The PDK used here is IHP SG13G2 with a modified .lib file: the timing, capacitance and power values were changed, while the .lef, .gds and wire RC files are unchanged. All results below are for the modified .lib, and differ from what the original PDK gives.

$ cat config.mk
export PLATFORM = ihp-sg13g2
export DESIGN_NAME = regfile_sb
export DESIGN_NICKNAME = d
export VERILOG_FILES = /design/src/rtl/regfile_pkg.sv /design/src/rtl/regfile_sb_pend.sv /design/src/rtl/regfile_sb.sv
export SDC_FILE = /design/constraint.sdc
export NUM_CORES = 2
export LEC_CHECK = 0
export ABC_CLOCK_PERIOD_IN_PS = 2000
export BUFFER_PORTS_ARGS = -buffer_cell sg13g2_buf_2
export CORE_MARGIN = 20
export CORE_UTILIZATION = 49
export CTS_CLUSTER_DIAMETER = 40
export DETAILED_ROUTE_END_ITERATION = 10
export LIB_FILES = /design/modified/sg13g2_stdcell_typ_1p20V_25C.lib
export PLACE_DENSITY = 0.8
export SYNTH_ARGS = -nofsm -noshare
export SYNTH_HDL_FRONTEND = slang
export SYNTH_SLANG_ARGS = --single-unit
$ cat constraint.sdc
create_clock -name clk -period 2 [get_ports clk]
set_clock_uncertainty 0.2 [all_clocks]
set_input_delay 0.3 -clock clk [delete_from_list [all_inputs] [get_ports clk]]
set_output_delay 0.3 -clock clk [all_outputs]
set_load 0.02 [all_outputs]
$ cat src/rtl/regfile_pkg.sv
// Shared defaults and helpers for the scoreboarded register file.
package regfile_pkg;

  localparam int unsigned DEF_NUM_REGS = 32;
  localparam int unsigned DEF_XLEN     = 32;
  localparam int unsigned CW           = $clog2(DEF_NUM_REGS + 1);

  // Address is usable when inside the array and not the hardwired-zero register.
  function automatic logic addr_valid(input int unsigned addr,
                                      input int unsigned num_regs,
                                      input logic        zero_reg);
    return (addr < num_regs) && !(zero_reg && (addr == 0));
  endfunction

endpackage

$ cat src/rtl/regfile_sb_pend.sv
// Pending-producer bit vector, live pending count and per-port busy lookup.
module regfile_sb_pend
  import regfile_pkg::*;
#(
  parameter  int unsigned NUM_REGS = DEF_NUM_REGS,
  parameter  int unsigned BYPASS   = 1,
  localparam int unsigned AW       = $clog2(NUM_REGS),
  localparam int unsigned PCW      = $clog2(NUM_REGS + 1)
) (
  input  logic           clk,
  input  logic           rst_n,
  input  logic           i_wr_vld,
  input  logic [AW-1:0]  i_waddr,
  input  logic           i_iss_vld,
  input  logic [AW-1:0]  i_iss_addr,
  input  logic           i_rd1_vld,
  input  logic [AW-1:0]  i_raddr1,
  input  logic           i_rd2_vld,
  input  logic [AW-1:0]  i_raddr2,
  output logic           o_rbusy1_c,
  output logic           o_rbusy2_c,
  output logic [PCW-1:0] o_pend_cnt
);

  localparam logic BYP = (BYPASS != 0);

  logic [NUM_REGS-1:0] r_pend;
  logic [NUM_REGS-1:0] w_pend_nxt;
  logic [PCW-1:0]      r_pend_cnt;
  logic                w_inc;
  logic                w_dec;
  logic                w_fwd1;
  logic                w_fwd2;

  // Next pending vector: writeback clears, issue sets; issue applied last so it wins.
  always_comb begin
    w_pend_nxt = r_pend;
    if (i_wr_vld)  w_pend_nxt[i_waddr]    = 1'b0;
    if (i_iss_vld) w_pend_nxt[i_iss_addr] = 1'b1;
  end

  // Count delta: only real 0->1 and 1->0 transitions move the count.
  always_comb begin
    w_inc = i_iss_vld & ~r_pend[i_iss_addr];
    w_dec = i_wr_vld & r_pend[i_waddr] & ~(i_iss_vld & (i_iss_addr == i_waddr));
  end

  // Pending state and count registers.
  always_ff @(posedge clk or negedge rst_n) begin
    if (!rst_n) begin
      r_pend     <= '0;
      r_pend_cnt <= '0;
    end else begin
      r_pend     <= w_pend_nxt;
      r_pend_cnt <= r_pend_cnt + PCW'(w_inc) - PCW'(w_dec);
    end
  end

  // Busy lookup: a same-cycle writeback retires the producer unless it is re-issued.
  always_comb begin
    w_fwd1 = BYP & i_wr_vld & (i_waddr == i_raddr1) & ~(i_iss_vld & (i_iss_addr == i_raddr1));
    w_fwd2 = BYP & i_wr_vld & (i_waddr == i_raddr2) & ~(i_iss_vld & (i_iss_addr == i_raddr2));
    o_rbusy1_c = i_rd1_vld & r_pend[i_raddr1] & ~w_fwd1;
    o_rbusy2_c = i_rd2_vld & r_pend[i_raddr2] & ~w_fwd2;
  end

  assign o_pend_cnt = r_pend_cnt;

endmodule

$ cat src/rtl/regfile_sb.sv
// 2R1W register file with hardwired zero, optional write bypass and pending scoreboard.
module regfile_sb
  import regfile_pkg::*;
#(
  parameter  int unsigned NUM_REGS = DEF_NUM_REGS,
  parameter  int unsigned XLEN     = DEF_XLEN,
  parameter  int unsigned ZERO_REG = 1,
  parameter  int unsigned BYPASS   = 1,
  localparam int unsigned AW       = $clog2(NUM_REGS),
  localparam int unsigned PCW      = $clog2(NUM_REGS + 1)
) (
  input  logic            clk,
  input  logic            rst_n,
  input  logic            w_en,
  input  logic [AW-1:0]   waddr,
  input  logic [XLEN-1:0] wdata,
  input  logic            iss_en,
  input  logic [AW-1:0]   iss_addr,
  input  logic [AW-1:0]   raddr1,
  input  logic [AW-1:0]   raddr2,
  output logic [XLEN-1:0] rdata1,
  output logic [XLEN-1:0] rdata2,
  output logic            rbusy1,
  output logic            rbusy2,
  output logic [PCW-1:0]  pend_cnt
);

  localparam logic ZR  = (ZERO_REG != 0);
  localparam logic BYP = (BYPASS != 0);

  logic [XLEN-1:0] r_regs [NUM_REGS];
  logic            w_wr_vld;
  logic            w_iss_vld;
  logic            w_rd1_vld;
  logic            w_rd2_vld;

  // Address qualification for every port.
  always_comb begin
    w_wr_vld  = w_en   & addr_valid(32'(waddr),    NUM_REGS, ZR);
    w_iss_vld = iss_en & addr_valid(32'(iss_addr), NUM_REGS, ZR);
    w_rd1_vld = addr_valid(32'(raddr1), NUM_REGS, ZR);
    w_rd2_vld = addr_valid(32'(raddr2), NUM_REGS, ZR);
  end

  // Data array; invalid or zero-register writes are dropped.
  always_ff @(posedge clk or negedge rst_n) begin
    if (!rst_n) begin
      for (int i = 0; i < int'(NUM_REGS); i++) r_regs[i] <= '0;
    end else if (w_wr_vld) begin
      r_regs[waddr] <= wdata;
    end
  end

  // Read muxes: zero for unusable addresses, forwarded data on a same-cycle write.
  always_comb begin
    rdata1 = '0;
    rdata2 = '0;
    if (w_rd1_vld) begin
      if (BYP && w_wr_vld && (waddr == raddr1)) rdata1 = wdata;
      else                                      rdata1 = r_regs[raddr1];
    end
    if (w_rd2_vld) begin
      if (BYP && w_wr_vld && (waddr == raddr2)) rdata2 = wdata;
      else                                      rdata2 = r_regs[raddr2];
    end
  end

  regfile_sb_pend #(
    .NUM_REGS (NUM_REGS),
    .BYPASS   (BYPASS)
  ) u_pend (
    .clk        (clk),
    .rst_n      (rst_n),
    .i_wr_vld   (w_wr_vld),
    .i_waddr    (waddr),
    .i_iss_vld  (w_iss_vld),
    .i_iss_addr (iss_addr),
    .i_rd1_vld  (w_rd1_vld),
    .i_raddr1   (raddr1),
    .i_rd2_vld  (w_rd2_vld),
    .i_raddr2   (raddr2),
    .o_rbusy1_c (rbusy1),
    .o_rbusy2_c (rbusy2),
    .o_pend_cnt (pend_cnt)
  );

endmodule

$ cat ihp-sg13g2_excerpts/config.mk
# Excerpt of ihp-sg13g2/config.mk
# A value set with ?= is a default, which the design's own settings replace.
export DONT_USE_CELLS += \
sg13g2_lgcp_1 \
sg13g2_sighold \
sg13g2_slgcp_1 \
sg13g2_dfrbp_2
export MIN_ROUTING_LAYER    ?= Metal2
export MAX_ROUTING_LAYER    ?= Metal5
$ cat ihp-sg13g2_excerpts/tech.lef
# Excerpt of ihp-sg13g2/lef/sg13g2_tech.lef
LAYER Metal2
  TYPE ROUTING ;
  DIRECTION VERTICAL ;
  PITCH 0.48 ;
  WIDTH 0.20 ;
END Metal2
LAYER Metal3
  TYPE ROUTING ;
  DIRECTION HORIZONTAL ;
  PITCH 0.42 ;
  WIDTH 0.20 ;
END Metal3
LAYER Metal4
  TYPE ROUTING ;
  DIRECTION VERTICAL ;
  PITCH 0.48 ;
  WIDTH 0.20 ;
END Metal4
LAYER Metal5
  TYPE ROUTING ;
  DIRECTION HORIZONTAL ;
  PITCH 0.42 ;
  WIDTH 0.20 ;
END Metal5
# Excerpt of ihp-sg13g2/lef/sg13g2_stdcell.lef
SITE CoreSite
  CLASS CORE ;
  SIZE 0.48 BY 3.78 ;
END CoreSite
$ cat ihp-sg13g2_excerpts/setRC.tcl
# Excerpt of ihp-sg13g2/setRC.tcl
# Resistance in kohm and capacitance in pF, per um of wire. Final timing uses extracted values instead.
set_layer_rc -layer Metal2 -resistance 2.53519E-03 -capacitance 1.69121E-04
set_layer_rc -layer Metal3 -resistance 1.54329E-03 -capacitance 1.82832E-04
set_layer_rc -layer Metal4 -resistance 6.31424E-04 -capacitance 1.66454E-04
set_layer_rc -layer Metal5 -resistance 6.84051E-04 -capacitance 8.57431E-05
set_wire_rc -signal -resistance 2.07259E-03 -capacitance 1.73072E-04
set_wire_rc -clock -resistance 2.48603E-03 -capacitance 1.44812E-04
$ cat ihp-sg13g2_excerpts/modified/cells.lib
/* Modified .lib (not the original IHP SG13G2 values) */
/* Excerpt of the modified library that the flow read. Cells: for some kinds of gate, the type with
   the most total area after synthesis. It also covers part of the worst setup path after synthesis.
   Some of that path's arcs have their delay table, with only the index points near the path's slews
   and loads. Of an arc's conditions, only those that set its delay on the path are kept. Further
   tables are examples, with their first few index points only. Other cells, attributes and tables
   are omitted. */
/* /design/modified/sg13g2_stdcell_typ_1p20V_25C.lib (modified) */
library (sg13g2_stdcell_typ_1p20V_25C) {
  delay_model : table_lookup;
  capacitive_load_unit (1,pf);
  leakage_power_unit : "1pW";
  time_unit : "1ns";
  voltage_unit : "1V";
  nom_voltage : 1.2;
  power_lut_template (POWER_7x7ds1) {
    variable_1 : input_transition_time;
    variable_2 : total_output_net_capacitance;
  }
  lu_table_template (TIMING_DELAY_7x7ds1) {
    variable_1 : input_net_transition;
    variable_2 : total_output_net_capacitance;
  }
  power_lut_template (passive_POWER_7x1ds1) {
    variable_1 : input_transition_time;
  }
  cell (sg13g2_a21oi_1) {
    area : 9.072;
    cell_leakage_power : 91.5816;
    pin (Y) {
      direction : "output";
      function : "!((A1*A2)+B1)";
      max_capacitance : 0.3;
      timing () {
        related_pin : "A1";
        timing_sense : negative_unate;
        timing_type : combinational;
        cell_rise (TIMING_DELAY_7x7ds1) {
          index_1 ("0.0186, 0.0966, 0.174");
          index_2 ("0.001, 0.0234, 0.039");
          values ( \
            "0.0623906, 0.237675, 0.357419", \
            "0.0966216, 0.280845, 0.401153", \
            "0.11536, 0.317141, 0.43898" \
          );
        }
      }
    }
    pin (A1) {
      direction : "input";
      capacitance : 0.00313448;
    }
    pin (A2) {
      direction : "input";
      capacitance : 0.00317147;
    }
    pin (B1) {
      direction : "input";
      capacitance : 0.00299342;
    }
  }
  cell (sg13g2_and2_1) {
    area : 9.072;
    cell_leakage_power : 163.756;
    pin (X) {
      direction : "output";
      function : "(A*B)";
      max_capacitance : 0.3;
      timing () {
        related_pin : "A";
        timing_sense : positive_unate;
        timing_type : combinational;
        cell_rise (TIMING_DELAY_7x7ds1) {
          index_1 ("0.0186, 0.0966");
          index_2 ("0.001, 0.0234");
          values ( \
            "0.0769051, 0.156695", \
            "0.114245, 0.195164" \
          );
        }
      }
    }
    pin (A) {
      direction : "input";
      capacitance : 0.00272054;
    }
    pin (B) {
      direction : "input";
      capacitance : 0.00271365;
    }
  }
  cell (sg13g2_buf_1) {
    area : 7.2576;
    pin (X) {
      direction : "output";
      function : "A";
      max_capacitance : 0.3;
      timing () {
        related_pin : "A";
        timing_sense : positive_unate;
        timing_type : combinational;
        cell_rise (TIMING_DELAY_7x7ds1) {
          index_1 ("0.0966, 0.174, 0.3294");
          index_2 ("0.0648, 0.108, 0.18");
          values ( \
            "0.312334, 0.454328, 0.690508", \
            "0.337809, 0.479613, 0.71615", \
            "0.375, 0.516638, 0.752946" \
          );
        }
      }
    }
    pin (A) {
      direction : "input";
      capacitance : 0.00174281;
    }
  }
  cell (sg13g2_buf_2) {
    area : 9.072;
    cell_leakage_power : 228.747;
    pin (X) {
      direction : "output";
      function : "A";
      max_capacitance : 0.6;
      timing () {
        related_pin : "A";
        timing_sense : positive_unate;
        timing_type : combinational;
        cell_rise (TIMING_DELAY_7x7ds1) {
          index_1 ("0.0186, 0.0966");
          index_2 ("0.001, 0.0468, 0.078");
          values ( \
            "0.0661606, 0.148918, 0.200561", \
            "0.11034, 0.194373, 0.245959" \
          );
        }
      }
      internal_power () {
        related_pin : "A";
        rise_power (POWER_7x7ds1) {
          index_1 ("0.0186, 0.0966");
          index_2 ("0.001, 0.0468, 0.078");
          values ( \
            "0.00874219, 0.00962937, 0.00964377", \
            "0.00850393, 0.00916596, 0.00938475" \
          );
        }
      }
    }
    pin (A) {
      direction : "input";
      capacitance : 0.00201683;
    }
  }
  cell (sg13g2_dfrbpq_1) {
    area : 48.9888;
    cell_leakage_power : 408.413;
    pin (Q) {
      direction : "output";
      function : "IQ";
      max_capacitance : 0.3;
      timing () {
        related_pin : "CLK";
        timing_sense : non_unate;
        timing_type : rising_edge;
        cell_rise (TIMING_DELAY_7x7ds1) {
          index_1 ("0.0186, 0.0966");
          index_2 ("0.001, 0.0234");
          values ( \
            "0.140681, 0.1994", \
            "0.174495, 0.233732" \
          );
        }
      }
    }
    pin (CLK) {
      direction : "input";
      capacitance : 0.00202187;
      internal_power () {
        rise_power (passive_POWER_7x1ds1) {
          index_1 ("0.0186, 0.0966, 0.174");
          values ( \
            "0.00618621, 0.00596988, 0.00598466" \
          );
        }
      }
    }
    pin (D) {
      direction : "input";
      capacitance : 0.00103632;
    }
    pin (RESET_B) {
      direction : "input";
      capacitance : 0.00371326;
    }
    ff (IQ,IQN) {
      clear : "RESET_B'";
      clocked_on : "CLK";
      next_state : "D";
    }
  }
  cell (sg13g2_inv_1) {
    area : 5.4432;
    cell_leakage_power : 47.2524;
    pin (Y) {
      direction : "output";
      function : "!(A)";
      max_capacitance : 0.3;
      timing () {
        related_pin : "A";
        timing_sense : negative_unate;
        timing_type : combinational;
        cell_rise (TIMING_DELAY_7x7ds1) {
          index_1 ("0.0186, 0.0966, 0.174");
          index_2 ("0.001, 0.0234");
          values ( \
            "0.0205647, 0.0848969", \
            "0.0398334, 0.127379", \
            "0.0494593, 0.16103" \
          );
        }
      }
    }
    pin (A) {
      direction : "input";
      capacitance : 0.00263805;
    }
  }
  cell (sg13g2_mux2_1) {
    area : 18.144;
    cell_leakage_power : 322.704;
    pin (X) {
      direction : "output";
      function : "(!S*A0)+(S*A1)";
      max_capacitance : 0.3;
      internal_power () {
        related_pin : "S";
        rise_power (POWER_7x7ds1) {
          index_1 ("0.0186, 0.0966");
          index_2 ("0.001, 0.0234, 0.039");
          values ( \
            "0.0084414, 0.00879535, 0.00882093", \
            "0.00835645, 0.00869246, 0.00874677" \
          );
        }
      }
    }
    pin (A0) {
      direction : "input";
      capacitance : 0.00300299;
    }
    pin (A1) {
      direction : "input";
      capacitance : 0.00311538;
    }
    pin (S) {
      direction : "input";
      capacitance : 0.00545433;
    }
  }
  cell (sg13g2_mux4_1) {
    area : 38.1024;
    pin (X) {
      direction : "output";
      function : "(A0*(!S0*!S1))+(A1*(S0*!S1))+(A2*(!S0*S1))+(A3*(S0*S1))";
      max_capacitance : 0.3;
      timing () {
        related_pin : "S0";
        timing_sense : negative_unate;
        timing_type : combinational;
        when : "(A2 * !A3 * S1)";
        cell_fall (TIMING_DELAY_7x7ds1) {
          index_1 ("0.3294, 0.6408, 1.263");
          index_2 ("0.001, 0.0234");
          values ( \
            "0.261226, 0.332087", \
            "0.310085, 0.381182", \
            "0.381029, 0.452599" \
          );
        }
      }
    }
    pin (A0) {
      direction : "input";
      capacitance : 0.00300499;
    }
    pin (A1) {
      direction : "input";
      capacitance : 0.00298052;
    }
    pin (A2) {
      direction : "input";
      capacitance : 0.00300353;
    }
    pin (A3) {
      direction : "input";
      capacitance : 0.00307023;
    }
    pin (S0) {
      direction : "input";
      capacitance : 0.00890868;
    }
    pin (S1) {
      direction : "input";
      capacitance : 0.00541949;
    }
  }
  cell (sg13g2_nand2_1) {
    area : 7.2576;
    cell_leakage_power : 79.6207;
    pin (Y) {
      direction : "output";
      function : "!(A*B)";
      max_capacitance : 0.3;
      timing () {
        related_pin : "A";
        timing_sense : negative_unate;
        timing_type : combinational;
        cell_rise (TIMING_DELAY_7x7ds1) {
          index_1 ("0.0186, 0.0966, 0.174");
          index_2 ("0.001, 0.0234");
          values ( \
            "0.0199918, 0.0764371", \
            "0.0384609, 0.113971", \
            "0.0476778, 0.143711" \
          );
        }
      }
    }
    pin (A) {
      direction : "input";
      capacitance : 0.0023376;
    }
    pin (B) {
      direction : "input";
      capacitance : 0.00241228;
    }
  }
  cell (sg13g2_nor2b_1) {
    area : 9.072;
    cell_leakage_power : 147.192;
    pin (Y) {
      direction : "output";
      function : "!(A+!B_N)";
      max_capacitance : 0.3;
      timing () {
        related_pin : "A";
        timing_sense : negative_unate;
        timing_type : combinational;
        cell_rise (TIMING_DELAY_7x7ds1) {
          index_1 ("0.0186, 0.0966, 0.174");
          index_2 ("0.001, 0.0234");
          values ( \
            "0.0307301, 0.146237", \
            "0.0506811, 0.176923", \
            "0.0614362, 0.206018" \
          );
        }
      }
    }
    pin (A) {
      direction : "input";
      capacitance : 0.0026019;
    }
    pin (B_N) {
      direction : "input";
      capacitance : 0.00201668;
    }
  }
  cell (sg13g2_o21ai_1) {
    area : 9.072;
    cell_leakage_power : 158.3;
    pin (Y) {
      direction : "output";
      function : "!((A1+A2)*B1)";
      max_capacitance : 0.3;
      timing () {
        related_pin : "A2";
        timing_sense : negative_unate;
        timing_type : combinational;
        cell_rise (TIMING_DELAY_7x7ds1) {
          index_1 ("0.0186, 0.0966");
          index_2 ("0.001, 0.0234, 0.039");
          values ( \
            "0.0918196, 0.339691, 0.508266", \
            "0.137999, 0.395627, 0.564754" \
          );
        }
      }
    }
    pin (A1) {
      direction : "input";
      capacitance : 0.00279839;
    }
    pin (A2) {
      direction : "input";
      capacitance : 0.0027727;
    }
    pin (B1) {
      direction : "input";
      capacitance : 0.00266399;
    }
  }
  cell (sg13g2_or2_1) {
    area : 9.072;
    cell_leakage_power : 136.725;
    pin (X) {
      direction : "output";
      function : "(A+B)";
      max_capacitance : 0.3;
      timing () {
        related_pin : "A";
        timing_sense : positive_unate;
        timing_type : combinational;
        cell_rise (TIMING_DELAY_7x7ds1) {
          index_1 ("0.0186, 0.0966");
          index_2 ("0.001, 0.0234, 0.039");
          values ( \
            "0.0546757, 0.118671, 0.160801", \
            "0.0907245, 0.155227, 0.197409" \
          );
        }
      }
    }
    pin (A) {
      direction : "input";
      capacitance : 0.00209844;
    }
    pin (B) {
      direction : "input";
      capacitance : 0.00195255;
    }
  }
  cell (sg13g2_xnor2_1) {
    area : 14.5152;
    cell_leakage_power : 210.348;
    pin (Y) {
      direction : "output";
      function : "!(A^B)";
      max_capacitance : 0.3;
      timing () {
        related_pin : "A";
        timing_sense : non_unate;
        timing_type : combinational;
        cell_rise (TIMING_DELAY_7x7ds1) {
          index_1 ("0.0186, 0.0966, 0.174");
          index_2 ("0.001, 0.0234, 0.039");
          values ( \
            "0.0674512, 0.231155, 0.34267", \
            "0.101603, 0.271043, 0.38301", \
            "0.122819, 0.305495, 0.418429" \
          );
        }
      }
    }
    pin (A) {
      direction : "input";
      capacitance : 0.00416012;
    }
    pin (B) {
      direction : "input";
      capacitance : 0.00376535;
    }
  }
}
The following results are with the modified .lib, not the original.
; Word level (Yosys, flattened, before mapping)
; Index checks and enable logic that the tools add are counted.
[op_classes]
n_addsub = 2
n_mul = 0
n_div = 0
n_lt_le_gt_ge = 10
eq_ne = 5
n_shift = 0
muxes = 27
bitwise = 28
n_reduce_logical = 13
[ops]
columns = op, n
row1 = 1024-bit bitwise mux, 1
row2 = 32-bit 2-to-1 mux, 11
row3 = 32-bit binary-select mux with 5-bit select, 2
row4 = 32-bit demux with 5-bit select, 1
row5 = 32-bit AND, 1
row6 = 32-bit NOT, 1
row7 = 32-bit OR, 1
row8 = 5-bit equality test, 5
row9 = "5-bit by 6-bit < comparator with 1-bit output, second input constant", 4
row10 = 1-bit binary-select mux with 5-bit select, 4
row11 = 5-bit logical NOT, 4
row12 = "6-bit >= comparator, second input constant", 3
row13 = 5-bit NOT with 6-bit output, 3
row14 = 1-bit AND, 16
row15 = 1-bit demux with 5-bit select, 2
row16 = "5-bit by 1-bit >= comparator with 1-bit output, second input constant", 2
row17 = 6-bit by 1-bit adder with 6-bit output, 1
row18 = "6-bit by 1-bit < comparator with 1-bit output, second input constant", 1
row19 = 1-bit 2-to-1 mux, 6
row20 = 1-bit NOT, 6
row21 = 6-bit by 1-bit subtractor with 6-bit output, 1
row22 = 1-bit logical AND, 5
row23 = 1-bit logical NOT, 4
[totals]
regBits = 1062
latch_bits = 0
ram_bits = 0
mem_bits_ro = 0
out_inout_bits = 72
wordCells = 119
n_memories = 0

; Longest topological paths before layout
[depth]
depth_word = 9
mapped_depth = 11

; Modules after synthesis
; From an unflattened synthesis, not the netlist that was laid out.
[unflattened]
cells_unflattened = 4118
hier_area_um2 = 105225.6
[by_module_without_submodules]
columns = module, n_inst, cells_each, area_each_um2, seq_area_each_um2
row1 = regfile_sb, 1, 3752, 98984.3, 48596.9
row2 = regfile_sb_pend, 1, 366, 6241.3, 1861.6

; Worst setup path before layout
; OpenSTA, ideal clock, no wires.
[synth_path]
path_kind = input to output
start = in raddr2[3]
end = out rdata2[14]
arrival_ns = 1.611
slack_ns = -0.111
cell_stages = 5
path_buffers = 3
path_cell_list = buf_2 -> buf_2 -> buf_1 -> mux4_1 -> o21ai_1
[synth_between]
elab_chain_cells = 6
[synth_rtl]
columns = item, line
row1 = start: declaration, regfile_sb.sv:20  ; input logic [AW-1:0] raddr2,
row2 = 5-bit NOT with 6-bit output (not written as such), regfile_sb.sv:64  ; else rdata2 = r_regs[raddr2];
row3 = 32-bit binary-select mux with 5-bit select, regfile_sb.sv:64
row4 = 32-bit 2-to-1 mux (not written as such) (2 in a row), regfile_sb.sv:64
row5 = 32-bit 2-to-1 mux, regfile_sb.sv:63  ; if (BYP && w_wr_vld && (waddr == raddr2)) rdata2 = wdata;
row6 = 32-bit 2-to-1 mux (*), regfile_sb.sv:62  ; if (w_rd2_vld) begin
row7 = end: declaration, regfile_sb.sv:22  ; output logic [XLEN-1:0] rdata2,
; Every way passes the cells marked *; elsewhere a longest branch is shown, timed or not. The select of a mux whose other input is x is not followed.

; Final worst setup path
[layout_path]
start = in raddr1[4]
end = out rdata1[19]
[layout_between]
elab_chain_cells = 6
[layout_rtl]
columns = item, line
row1 = start: declaration, regfile_sb.sv:19  ; input logic [AW-1:0] raddr1,
row2 = 5-bit NOT with 6-bit output (not written as such), regfile_sb.sv:60  ; else rdata1 = r_regs[raddr1];
row3 = 32-bit binary-select mux with 5-bit select, regfile_sb.sv:60
row4 = 32-bit 2-to-1 mux (not written as such) (2 in a row), regfile_sb.sv:60
row5 = 32-bit 2-to-1 mux, regfile_sb.sv:59  ; if (BYP && w_wr_vld && (waddr == raddr1)) rdata1 = wdata;
row6 = 32-bit 2-to-1 mux (*), regfile_sb.sv:58  ; if (w_rd1_vld) begin
row7 = end: declaration, regfile_sb.sv:21  ; output logic [XLEN-1:0] rdata1,
; Marked as above.

; Use of the excerpt's cells after synthesis
[synth_cell_usage]
columns = cell_type, n, area_um2
row1 = dfrbpq_1, 1029, 50409.5
row2 = mux2_1, 1178, 21373.6
row3 = mux4_1, 464, 17679.5
row4 = buf_2, 209, 1896.0
row5 = a21oi_1, 179, 1623.9
row6 = o21ai_1, 169, 1533.2
row7 = buf_1, 202, 1466.0
row8 = nor2b_1, 125, 1134.0
row9 = nand2_1, 103, 747.5
row10 = xnor2_1, 18, 261.3
row11 = inv_1, 21, 114.3
row12 = and2_1, 11, 99.8
row13 = or2_1, 8, 72.6
row14 = types not in the excerpt (26), 578, 7371.9
row15 = all cells, 4294, 105783.1

; Worst setup path after synthesis, arc by arc
; OpenSTA, ideal clock, no wires.
[synth_launch]
path_kind = input to output
port_arrival_ns = 0.3000
[synth_path_arcs]
columns = cell_type, pins, edge_in_out, input_transition_ns, output_load_pF, cell_delay_ns, out_arrival_ns
row1 = buf_2, A to X, rise to rise, 0.0000, 0.0077, 0.0676, 0.3676
row2 = buf_2, A to X, rise to rise, 0.0320, 0.0711, 0.1969, 0.5646
row3 = buf_1, A to X, rise to rise, 0.1808, 0.0956, 0.4404, 1.0049
row4 = mux4_1, S0 to X, rise to fall, 0.4662, 0.0026, 0.2878, 1.2928
row5 = o21ai_1, A2 to Y, fall to rise, 0.0415, 0.0200, 0.3180, 1.6108
[synth_path_end]
arrival_ns = 1.6108
required_ns = 1.5000
slack_ns = -0.1108

The following results are with the modified .lib, not the original.
==> flow_summary.json <==
{
  "status": "finished, violations left",
  "failed_checks": "fanout limit, setup timing",
  "startpoint_type": "input port",
  "rsz0062_at_grt": "yes",
  "taps": 0,
  "path_max_fanout": 7,
  "slowest_delay_ns": 0.43,
  "initial_core_util": 0.494,
  "die_y_um": 505,
  "combPwrFrac": 0.194,
  "globalRouteTotalUtil": 0.145,
  "use_metal3": 0.214,
  "fin_crit_ns": 2.74,
  "yosysWarnings": 1,
  "synth_ff_type": "dfrbpq_1",
  "drc": 0,
  "switching_power_mw": 14.2,
  "worst_slack_ns": -0.737,
  "io_buffers": 127,
  "die-area_sq_mm": 0.255,
  "use_metal4": 0.0313,
  "report.final.setup_viol": 79,
  "avgSynthCellArea_sq_um": 24.6,
  "layout.cells.non_filler": 5682,
  "cts_max_path_buffers": 4,
  "fmax_ghz": 0.365,
  "synth_area_sq_mm": 0.106,
  "h-tree-depth": 5,
  "boundaryPins": 128,
  "final_common_cell": "mux2_1",
  "slew_headroom": 0.782,
  "grt_pass1_vias": 45900,
  "power.share.sequential": 0.397,
  "diodes": 0,
  "syn-num-nets": 4350,
  "fin_hold_ws_ns": 0.0856,
  "cp_slowest_cell": "o21ai_1",
  "chipWidth_um": 505,
  "grt_first_pass_wirelength_um": 422000,
  "grt_use_metal2": 0.352,
  "tritoncts": "built",
  "core-area_sq_mm": 0.214,
  "layout_common_cells": "mux2_1, dfrbpq_1, buf_1",
  "busiest_layer": "Metal2",
  "cts.clk_slew.worst_paths_ns": 0.02,
  "final_antenna_net_count": 0,
  "yosysUniqueCellTypes": 39,
  "synthCells": 4294,
  "grt_max_degree": 17,
  "place_hpwl_um": 197000,
  "grt_remaining_overflow": 0,
  "root_buffer": "buf_16",
  "finalWirelength_um": 332000,
  "path_cells": "buf_4 -> nand2b_1 -> buf_8 -> buf_2 -> a21oi_2 -> nor2b_1 -> buf_1 -> o21ai_1 -> nand2_1 -> o21ai_1 -> buf_2 -> buf_8",
  "wl_per_cell_um": 58.4,
  "finalMaxSlewViolations": 0,
  "place_congestion": 0.528,
  "swShare": 0.263,
  "row_count": 122,
  "dr.pass1.iters": 6,
  "dpl_worst_slack_ns": -1.02,
  "total_power_mw": 54.1,
  "worst_pin_slew_ns": 0.545,
  "hold_class": "register to register",
  "hold_viol": 0,
  "drv_fanout": 1,
  "critPathKind": "input port to primary output",
  "nets": 5632,
  "crit_arrival_ns": 2.24,
  "p_leak_nw": 8750,
  "maxCapViolCount": 0,
  "cts.sinks": 1029,
  "fill_cells": 8382,
  "p_int_mw": 39.9,
  "area_growth_pct": 25.8,
  "fin_crit_sh": 1.37,
  "power.density_mw_per_mm2": 407,
  "initialDrtViolationCount": 6016,
  "synth_seq_cells": 1029,
  "dr_total_vias": 50700,
  "worstSetupEndpointType": "primary output",
  "required_ns": 1.50,
  "drive_gt1_frac": 0.270,
  "synth_seq_area_share": 0.477,
  "clock_power_share": 0.409,
  "antenna_found_initial": 1,
  "irDropWorstVdd_v": 0.00838,
  "post-place-cells": 5167,
  "clk_latency_ns": 0.48,
  "cts_buffers": 213,
  "viasPerCell": 8.93
}
==> registers in the layout, summed over array words and instances (netlist names) <==
register and flops:
u_pend.r_pend 31, u_pend.o_pend_cnt 6, r_regs 992
==> cells in the mapped netlist (11+ instances only) <==
| cell | instances | area (sq um) |
|---|---|---|
| xor2_1 | 14 | 203 |
| mux2_1 | 1178 | 21400 |
| nor2b_1 | 125 | 1130 |
| o21ai_1 | 169 | 1530 |
| nand2b_1 | 39 | 354 |
| a22oi_1 | 97 | 1050 |
| nand2_1 | 103 | 748 |
| a221oi_1 | 52 | 755 |
| buf_1 | 202 | 1470 |
| nand3_1 | 29 | 263 |
| a21o_1 | 12 | 152 |
| xnor2_1 | 18 | 261 |
| and2_1 | 11 | 99.8 |
| a21oi_1 | 179 | 1620 |
| inv_1 | 21 | 114 |
| buf_2 | 209 | 1900 |
| dfrbpq_1 | 1029 | 50400 |
| mux4_1 | 464 | 17700 |
| buf_8 | 51 | 1200 |
| nor2_1 | 109 | 791 |
| buf_4 | 107 | 1550 |
| nor3_1 | 16 | 145 |
==> kinds of logic after synthesis <==
group | Yosys count | share of synthesized area
AO/OA/AOI/OAI | 511 | 0.0486
flip-flops | 1029 | 0.477
AND/OR/NAND/NOR | 477 | 0.0384
XOR/XNOR | 32 | 0.00439
buffers and inverters | 599 | 0.0621
multiplexers | 1646 | 0.370
==> cell type report <==
class                   instances  area, sq um  area share
multi-input cells            2666        49700       0.374
repair buffers               1643        21400       0.161
clock inverters                54          475     0.00357
clock buffers                 267        10700      0.0805
inverters                      23          147     0.00110
flip-flops and latches       1029        50600       0.381
==> metrics by stage <==
step | utilization | TNS [ns] | instance area (sq um)
2_1_floorplan | - | -0.00832 | 106000
3_3_place_gp | 0.519 | -168.18 | 111000
3_5_place_dp | 0.519 | -192.00 | 111000
4_1_cts | 0.609 | -17.53 | 130000
5_1_grt | 0.622 | -29.47 | 133000
6_report | 0.622 | -24.05 | 133000
==> timing repair <==
| action | 4_1_cts | 5_1_grt |
|---|---|---|
| pin swaps | 137 | 155 |
| gates resized for setup | 938 | 322 |
| hold buffers | 31 | 1 |
| hold endpoints to repair | 177 | 1 |
| endpoints found under the setup margin | 66 | 67 |
| setup buffers | 103 | 85 |
==> layer usage <==
layer,share of wire,routed length [um],vias to the layer above
Metal1,-,-,20100
Metal2,0.44,147000,25100
Metal5,0.0069,2280,-
Metal3,0.39,130000,5315
Metal4,0.16,52100,243
==> worst max-delay path, delay by kind of cell <==
family | cells | cell delay [ns]
buffers and inverters | 6 | 0.84
AO/OA/AOI/OAI | 3 | 0.73
AND/OR/NAND/NOR | 3 | 0.39
==> power by group through the flow <==
stage / logic (mW) / registers (mW) / clock network, mW
floorplan: 6.45 / 20.0 / 0
global placement: 8.00 / 20.8 / 0
detailed placement: 8.22 / 21.0 / 0
CTS: 9.27 / 20.9 / 21.5
global route: 10.9 / 21.7 / 22.6
finish: 10.5 / 21.5 / 22.1
==> path summary, 6_finish.rpt <==
path                                                     start                              to  slack, ns  cells past startpoint
min in group asynchronous                                rst_n         r_regs[460]$_DFFE_PN0P_       0.33                      2
max in group asynchronous                                rst_n         r_regs[401]$_DFFE_PN0P_       0.39                      5
worst max register to register      u_pend.r_pend[3]$_DFF_PN0_  u_pend.o_pend_cnt[5]$_DFF_PN0_       0.18                      8
worst min-delay path            u_pend.o_pend_cnt[5]$_DFF_PN0_  u_pend.o_pend_cnt[5]$_DFF_PN0_       0.09                      1
worst min register to register  u_pend.o_pend_cnt[5]$_DFF_PN0_  u_pend.o_pend_cnt[5]$_DFF_PN0_       0.09                      1
worst max-delay path                                 raddr1[4]                      rdata1[19]      -0.74                     12
Note: power is estimated with default switching activity, not from simulation.
